===== src/rtl/dbus_bridge_if.sv =====
// Signal bundle between the memory stage, the dbus bridge and the single-beat memory bus.
// The master modport is the bridge's view; slave is the view of the stage/bus around it.
interface dbus_bridge_if #(
    parameter int unsigned AW = 64,
    parameter int unsigned DW = 64
);
    logic              dreq_valid;
    logic [AW-1:0]     dreq_addr;
    logic [2:0]        dreq_size;
    logic [DW/8-1:0]   dreq_strobe;
    logic [DW-1:0]     dreq_data;

    logic              dresp_addr_ok;
    logic              dresp_data_ok;
    logic [DW-1:0]     dresp_data;
    logic              bus_err;

    logic              mreq_valid;
    logic              mreq_write;
    logic [AW-1:0]     mreq_addr;
    logic [2:0]        mreq_size;
    logic [DW/8-1:0]   mreq_strobe;
    logic [DW-1:0]     mreq_data;

    logic              mresp_ready;
    logic              mresp_valid;
    logic [DW-1:0]     mresp_data;

    modport master (
        input  dreq_valid, dreq_addr, dreq_size, dreq_strobe, dreq_data,
        input  mresp_ready, mresp_valid, mresp_data,
        output dresp_addr_ok, dresp_data_ok, dresp_data, bus_err,
        output mreq_valid, mreq_write, mreq_addr, mreq_size, mreq_strobe, mreq_data
    );

    modport slave (
        output dreq_valid, dreq_addr, dreq_size, dreq_strobe, dreq_data,
        output mresp_ready, mresp_valid, mresp_data,
        input  dresp_addr_ok, dresp_data_ok, dresp_data, bus_err,
        input  mreq_valid, mreq_write, mreq_addr, mreq_size, mreq_strobe, mreq_data
    );
endinterface


===== src/rtl/dbus_bridge.sv =====
// Runs one memory-stage data-bus request at a time on a single-beat request/response bus,
// with a per-phase stall timeout that aborts the transaction and flags a bus error.
module dbus_bridge #(
    parameter int unsigned AW      = 64,
    parameter int unsigned DW      = 64,
    parameter int unsigned TIMEOUT = 255
) (
    input logic            clk,
    input logic            reset,
    dbus_bridge_if.master  bus
);
    typedef enum logic [1:0] {StIdle, StAddr, StData, StResp} state_e;

    localparam logic [8:0] TimeoutLim = 9'(TIMEOUT);

    state_e            state_q, state_d;
    logic [7:0]        cnt_q, cnt_d;
    logic [AW-1:0]     addr_q;
    logic [2:0]        size_q;
    logic [DW/8-1:0]   strobe_q;
    logic [DW-1:0]     wdata_q;
    logic [DW-1:0]     rdata_q;
    logic              err_q;

    logic              accept;
    logic              timed_out;
    logic              complete;
    logic              abort;
    logic              is_write;

    assign is_write  = |strobe_q;
    assign accept    = (state_q == StIdle) && bus.dreq_valid;
    // The stalled cycle that brings the counter up to TIMEOUT is the last one allowed.
    assign timed_out = ({1'b0, cnt_q} + 9'd1) >= TimeoutLim;
    assign complete  = (state_q == StData) && bus.mresp_valid;
    // A handshake arriving on the timeout cycle takes priority over the abort.
    assign abort     = ((state_q == StAddr) && !bus.mresp_ready && timed_out) ||
                       ((state_q == StData) && !bus.mresp_valid && timed_out);

    always_ff @(posedge clk or negedge reset) begin
        if (!reset) begin
            state_q <= StIdle;
            cnt_q   <= 8'd0;
        end else begin
            state_q <= state_d;
            cnt_q   <= cnt_d;
        end
    end

    always_comb begin
        state_d = state_q;
        cnt_d   = cnt_q;
        unique case (state_q)
            StIdle: begin
                if (bus.dreq_valid) begin
                    state_d = StAddr;
                    cnt_d   = 8'd0;
                end
            end
            StAddr: begin
                if (bus.mresp_ready) begin
                    state_d = StData;
                    cnt_d   = 8'd0;
                end else if (timed_out) begin
                    state_d = StResp;
                end else begin
                    cnt_d = cnt_q + 8'd1;
                end
            end
            StData: begin
                if (bus.mresp_valid || timed_out) begin
                    state_d = StResp;
                end else begin
                    cnt_d = cnt_q + 8'd1;
                end
            end
            StResp: begin
                state_d = StIdle;
            end
            default: state_d = StIdle;
        endcase
    end

    always_comb begin
        bus.mreq_valid    = (state_q == StAddr);
        bus.mreq_write    = is_write;
        bus.mreq_addr     = addr_q;
        bus.mreq_size     = size_q;
        bus.mreq_strobe   = strobe_q;
        bus.mreq_data     = wdata_q;
        bus.dresp_addr_ok = (state_q == StAddr) && bus.mresp_ready;
        bus.dresp_data_ok = (state_q == StResp);
        bus.bus_err       = (state_q == StResp) && err_q;
        bus.dresp_data    = rdata_q;
    end

    always_ff @(posedge clk or negedge reset) begin
        if (!reset) begin
            addr_q   <= '0;
            size_q   <= 3'd0;
            strobe_q <= '0;
            wdata_q  <= '0;
        end else if (accept) begin
            addr_q   <= bus.dreq_addr;
            size_q   <= bus.dreq_size;
            strobe_q <= bus.dreq_strobe;
            wdata_q  <= bus.dreq_data;
        end
    end

    always_ff @(posedge clk or negedge reset) begin
        if (!reset) begin
            rdata_q <= '0;
            err_q   <= 1'b0;
        end else if (complete) begin
            rdata_q <= is_write ? '0 : bus.mresp_data;
            err_q   <= 1'b0;
        end else if (abort) begin
            rdata_q <= '0;
            err_q   <= 1'b1;
        end
    end
endmodule


===== src/flat_wrapper.sv =====
// flat-port wrapper written by rule: the top's interface ports become plain ports
module dbus_bridge_flat 
#(
    parameter int unsigned AW      = 64,
    parameter int unsigned DW      = 64,
    parameter int unsigned TIMEOUT = 255
)
  (clk, reset, bus_dreq_valid, bus_dreq_addr, bus_dreq_size, bus_dreq_strobe, bus_dreq_data, bus_mresp_ready, bus_mresp_valid, bus_mresp_data, bus_dresp_addr_ok, bus_dresp_data_ok, bus_dresp_data, bus_bus_err, bus_mreq_valid, bus_mreq_write, bus_mreq_addr, bus_mreq_size, bus_mreq_strobe, bus_mreq_data);
  dbus_bridge_if #(.AW(AW), .DW(DW)) bus_i ();
  input logic clk;
  input logic reset;
  input wire logic [$bits(bus_i.dreq_valid)-1:0] bus_dreq_valid;
  input wire logic [$bits(bus_i.dreq_addr)-1:0] bus_dreq_addr;
  input wire logic [$bits(bus_i.dreq_size)-1:0] bus_dreq_size;
  input wire logic [$bits(bus_i.dreq_strobe)-1:0] bus_dreq_strobe;
  input wire logic [$bits(bus_i.dreq_data)-1:0] bus_dreq_data;
  input wire logic [$bits(bus_i.mresp_ready)-1:0] bus_mresp_ready;
  input wire logic [$bits(bus_i.mresp_valid)-1:0] bus_mresp_valid;
  input wire logic [$bits(bus_i.mresp_data)-1:0] bus_mresp_data;
  output wire logic [$bits(bus_i.dresp_addr_ok)-1:0] bus_dresp_addr_ok;
  output wire logic [$bits(bus_i.dresp_data_ok)-1:0] bus_dresp_data_ok;
  output wire logic [$bits(bus_i.dresp_data)-1:0] bus_dresp_data;
  output wire logic [$bits(bus_i.bus_err)-1:0] bus_bus_err;
  output wire logic [$bits(bus_i.mreq_valid)-1:0] bus_mreq_valid;
  output wire logic [$bits(bus_i.mreq_write)-1:0] bus_mreq_write;
  output wire logic [$bits(bus_i.mreq_addr)-1:0] bus_mreq_addr;
  output wire logic [$bits(bus_i.mreq_size)-1:0] bus_mreq_size;
  output wire logic [$bits(bus_i.mreq_strobe)-1:0] bus_mreq_strobe;
  output wire logic [$bits(bus_i.mreq_data)-1:0] bus_mreq_data;
  assign bus_i.dreq_valid = bus_dreq_valid;
  assign bus_i.dreq_addr = bus_dreq_addr;
  assign bus_i.dreq_size = bus_dreq_size;
  assign bus_i.dreq_strobe = bus_dreq_strobe;
  assign bus_i.dreq_data = bus_dreq_data;
  assign bus_i.mresp_ready = bus_mresp_ready;
  assign bus_i.mresp_valid = bus_mresp_valid;
  assign bus_i.mresp_data = bus_mresp_data;
  assign bus_dresp_addr_ok = bus_i.dresp_addr_ok;
  assign bus_dresp_data_ok = bus_i.dresp_data_ok;
  assign bus_dresp_data = bus_i.dresp_data;
  assign bus_bus_err = bus_i.bus_err;
  assign bus_mreq_valid = bus_i.mreq_valid;
  assign bus_mreq_write = bus_i.mreq_write;
  assign bus_mreq_addr = bus_i.mreq_addr;
  assign bus_mreq_size = bus_i.mreq_size;
  assign bus_mreq_strobe = bus_i.mreq_strobe;
  assign bus_mreq_data = bus_i.mreq_data;
  dbus_bridge #(.AW(AW), .DW(DW), .TIMEOUT(TIMEOUT)) u_core (.clk(clk), .reset(reset), .bus(bus_i));
endmodule

===== config.mk =====
export PLATFORM = asap7
export DESIGN_NAME = dbus_bridge_flat
export DESIGN_NICKNAME = d
export VERILOG_FILES = /design/src/rtl/dbus_bridge_if.sv /design/src/rtl/dbus_bridge.sv /design/src/flat_wrapper.sv
export SDC_FILE = /design/constraint.sdc
export NUM_CORES = 1
export LEC_CHECK = 0
export ABC_AREA = 1
export BUFFER_PORTS_ARGS = -buffer_cell BUFx2_ASAP7_75t_R
export CORE_ASPECT_RATIO = 1.1
export CORE_UTILIZATION = 55
export CORNER = BC
export CTS_CLUSTER_DIAMETER = 50
export DETAILED_ROUTE_END_ITERATION = 7
export PLACE_DENSITY_LB_ADDON = 0.05
export SYNTH_ARGS = -nofsm -noshare
export SYNTH_HDL_FRONTEND = slang
export SYNTH_SLANG_ARGS = --single-unit

===== constraint.sdc =====
# times in ps, capacitances in fF
create_clock -name clk -period 620 [get_ports clk]
set_input_delay 124 -clock clk [delete_from_list [all_inputs] [get_ports clk]]
set_output_delay 124 -clock clk [all_outputs]
set_load 0.5 [all_outputs]

* Word-level counts from Yosys, hierarchy flattened
Index checks and enable logic that the tools add are counted.
** Word-level totals
- Register bits after elaboration :: 214
- Output and inout bits :: 208
- Word-level logic and storage cells :: 52
** Operators by class
- $add $sub $neg :: 2
- Magnitude comparators :: 1
- Equality and inequality tests :: 8
- Multiplexer cells :: 15
- Reductions and logical operators :: 18
** Operators by type and width (count)
- two-way mux 64 bit :: 3
- two-way mux 8 bit :: 4
- one-hot mux 8 bit (3 select lines) :: 1
- adder 8 x 1 -> 9 bit (second input constant) :: 1
- >= comparator 9 x 8 -> 1 bit (second input constant) :: 1
- adder 8 x 1 -> 8 bit (second input constant) :: 1
- logical AND 1 bit :: 8
- two-way mux 2 bit :: 4
- one-hot mux 2 bit (4 select lines) :: 1
- OR reduction 8 bit :: 1
- inequality test 2 bit (second input constant) :: 3
- equality test 2 bit (second input constant) :: 2
- AND reduction 4 bit :: 1
- inequality test 3 x 2 -> 1 bit (second input constant) :: 1
- inequality test 3 bit (second input constant) :: 1
- AND reduction 3 bit :: 1
- nonzero test 3 bit :: 1
- equality test 2 x 1 -> 1 bit (second input constant) :: 1
- zero test 1 bit :: 2
- zero test 2 bit :: 1
- logical OR 1 bit :: 2
- two-way mux 1 bit :: 2
- nonzero test 2 bit :: 1

* Depth between registers and ports, before layout
- Depth in word-level cells :: 6
- Mapped depth :: 10
- Gate-level depth less buffers :: 9

* Worst setup path after synthesis
Ideal clock, no wire load.
- Kind :: input port to output port
- From :: in bus_mresp_ready
- To :: out bus_dresp_addr_ok
- Arrival time :: 139.7 ps
- Required time :: 496.0 ps
- Slack :: 356.3 ps
- Stages :: 1
- Path buffers :: 0
- Cell sequence :: AND3x1
** On the way
- Word-level cells in the longest chain between the ends :: 1
** Ends and longest elaborated chain
- start, declared :: line flat_wrapper.sv:17 : input wire logic [$bits(bus_i.mresp_ready)-1:0] bus_mresp_ready;
- logical AND 1 bit :: line dbus_bridge.sv:91 : bus.dresp_addr_ok = (state_q == StAddr) && bus.mresp_ready;
- end, declared :: line flat_wrapper.sv:20 : output wire logic [$bits(bus_i.dresp_addr_ok)-1:0] bus_dresp_addr_ok;
No other way between the ends.

* Final worst setup path
- From :: in bus_dreq_valid
- To :: reg u_core.wdata_q[45], in the netlist u_core.bus.mreq_data[45]
** On the way
- Word-level cells in the longest chain between the ends :: 1
** Ends and longest elaborated chain
- start, declared :: line flat_wrapper.sv:12 : input wire logic [$bits(bus_i.dreq_valid)-1:0] bus_dreq_valid;
- logical AND 1 bit :: line dbus_bridge.sv:32 : assign accept = (state_q == StIdle) && bus.dreq_valid;
- end signal, assigned :: line dbus_bridge.sv:107 : wdata_q <= bus.dreq_data;
- end, declared :: line dbus_bridge.sv:21 : logic [DW-1:0] wdata_q;
No other way between the ends.
A chain may end at the register's enable or synchronous reset.

==> results.md <==
- DP Area: 180 µm²
- Clk pwr share: 0.177
- Worst R2R End: u_core.bus.mreq_data[45]
- Final setup TNS: 0 ps
- Achievable Freq: 2.47 GHz
- Max-slew violation count: 0
- Total Routing Usage GR: 0.128
- R2r worst-path depth: 4
- Core area: 255 µm²
- CTS buffer count: 24
- WS Path Type: in2reg
- Largest net degree at the start of global routing: 99
- Detailed Place HPWL: 2620 µm
- DRC: 0
- Commonest non-fill, non-tap cell in the layout: BUFx2
- Reg power frac: 0.395
- First-pass GRT wire length: 5450 µm
- CTS resizes: 0
- Hold Crit Class: reg2reg
- Routability cong.: 0.582
- Die Wd: 17.3 µm
- IO buf count: 415
- Startpoint Class: input pin
- Final hold viol count: 0
- Most frequent cells in the layout: BUFx2, INVx1, DFFASRHQNx1, TIEHIx1, AND3x1
- Int Power: 1.57 mW
- Rel. slew slack: 0.149
- P&R area growth vs syn: 31.5%
- Cell row count: 62
- Via count of the first global-routing pass: 10,200
- Fraction of layout instances using a drive strength above 1: 0.301
- Hold_sp: u_core.bus.dresp_data[18]
- Root buffer cell: BUFx4
- CP max FO: 94
- Power per cell area: 12,700 nW/µm²
- CP required: 673 ps
- Syn Area/Cell: 0.143 µm²
- Comb pwr share: 0.428
- FF+latch count, synth: 214
- Ys Warns: 1
- ANT cells: 0
- CTS tree: done
- Final Instance Area: 186 µm²
- Max_cap viols: 0
- Global route overflow: 0
- Max rail drop VDD: 5.55 mV
- NetSw: 0.807 mW
- DIE AREA: 326 µm²
- CTS sink cnt: 214
- R2R setup slack: 254 ps
- Post-synth cell types: 25
- Iter 0 DRT Violations: 337
- Fin util: 0.730
- Tightest Pin Transition: 272 ps
- H-Tree Depth: 1
- Reg2reg start: u_core.state_q[1]
- CTS Hold Bufs: 0
- Final nets: 1,796
- Fin crit share: 0.653
- Post-Syn Area: 142 µm²
- Height of the die: 18.8 µm
- Critical Path AT: 458 ps
- LEAKAGE: 78.3 nW
- DR vias: 11,100
- Antenna-violating nets left: 0
- Hold path cells: 1
- WHS Endpoint: u_core.bus.dresp_data[18]
- Hold WS: 39.1 ps
- Clock Tree Buf Depth: 3
- Final Skew: 5.78 ps
- Initial Util: 0.555
- Vias/cell: 6.44
- Post-Synthesis Cells: 988
- Routed len/inst: 2.06 µm
- Crit end category: flop
- Outcome: complete, no violations
- Sequential fraction of the synthesis area: 0.573
- RSZ-0062 raised after global routing: no
- Pre-antenna DRT Iters: 4
- I/O pin total: 416
- Clock Latency Late Sink: 71 ps
- Sw frac: 0.340
- Reg clk slew, reported paths: 13 ps
- Postcts setup bufs: 0
- Drt total wl: 3550 µm
- Min cycle time layout: 405 ps
- Final setup viols: 0
==> Yosys cell counts <==
master       number  share of area
AND2x2            2         0.0012
INVx2             5         0.0021
AOI211x1          1         0.0012
OR5x1             1        0.00082
OAI22x1          64          0.066
OAI21x1           3         0.0025
BUFx2            51          0.026
NOR2x1           26          0.016
AOI21x1          13          0.011
DFFASRHQNx1     214           0.57
AND3x1          145          0.090
BUFx3             3         0.0019
NAND2x1          12         0.0074
BUFx4f            1        0.00082
INVx3             1        0.00051
BUFx12f           6          0.011
OR4x1             2         0.0014
OA21x2            2         0.0014
INVx1           281          0.087
OR3x1             1        0.00062
NAND3x1           2         0.0023
NOR2x2            5         0.0051
TIEHIx1           1        0.00031
NAND2x2           2         0.0021
AO21x1          144          0.089
==> stage by stage <==
step	worst slack [ps]	std cells	total power, mW
3_5_place_dp	204	1686	1.96
2_1_floorplan	356	1201	1.61
6_report	215	1727	2.37
5_1_grt	228	1727	2.45
3_3_place_gp	207	1686	1.94
4_1_cts	274	1727	2.37
==> worst max-delay path by stage <==
| stage | startpoint | to | cells after the start |
|---|---|---|---|
| floorplan | bus_mresp_ready | bus_dresp_addr_ok | 1 |
| global placement | bus_dreq_valid | u_core.bus.mreq_data[24] | 4 |
| detailed placement | bus_dreq_valid | u_core.bus.mreq_data[27] | 4 |
| CTS | bus_dreq_valid | u_core.bus.mreq_data[45] | 4 |
| global route | bus_dreq_valid | u_core.bus.mreq_data[45] | 4 |
| finish | bus_dreq_valid | u_core.bus.mreq_data[45] | 4 |
==> per-layer routing <==
metal  global-route usage  up-vias  wire (µm)
M1                      -     4061          -
M2                  0.274     5793       1090
M3                  0.244      979       1650
M4                 0.0543      294        496
M5                 0.0666        0        311
M6                      0        0          0
M7                      0        -          0
==> worst max-delay path, cell delays in order <==
cell and delay [ps]:
BUFx2 49, NAND2x2 104, BUFx6f 35, AO21x1 31
==> cells by family (layout without fill, tap and decap cells) <==
family                 Yosys count  after routing  share of synthesized area
buffers and inverters          348            750                      0.129
AOI/OAI and AO/OA              227            227                      0.171
DFF                            214            214                      0.573
and+or+nand+nor                198            198                      0.127
other                            1            214                   0.000309
==> final cells by class <==
type | count | area (µm²)
repair buffers | 422 | 31.1
flip-flops and latches | 214 | 81.1
inverters | 287 | 12.7
fillers | 1397 | 68.8
clock buffers | 40 | 6.02
well taps | 124 | 3.62
multi-input cells | 425 | 42.2
clock inverters | 1 | 0.0729
tie cells | 214 | 9.36
==> sequential cells by signal, indices dropped and copies added (netlist names) <==
name	flops
u_core.bus.mreq_size	3
u_core.bus.mreq_addr	64
u_core.bus.mreq_data	64
u_core.bus.mreq_strobe	8
u_core.err_q	1
u_core.cnt_q	8
u_core.state_q	2
u_core.bus.dresp_data	64
==> power by group through the flow <==
stage          sequential (mW)  combinational [mW]  clock [mW]
5_1_grt                  0.947                1.07       0.438
2_1_floorplan            0.930               0.677           0
3_3_place_gp             0.943                1.00           0
3_5_place_dp             0.947                1.01           0
6_report                 0.937                1.02       0.420
4_1_cts                  0.937                1.02       0.422
Note: power is estimated with default switching activity, not from simulation.
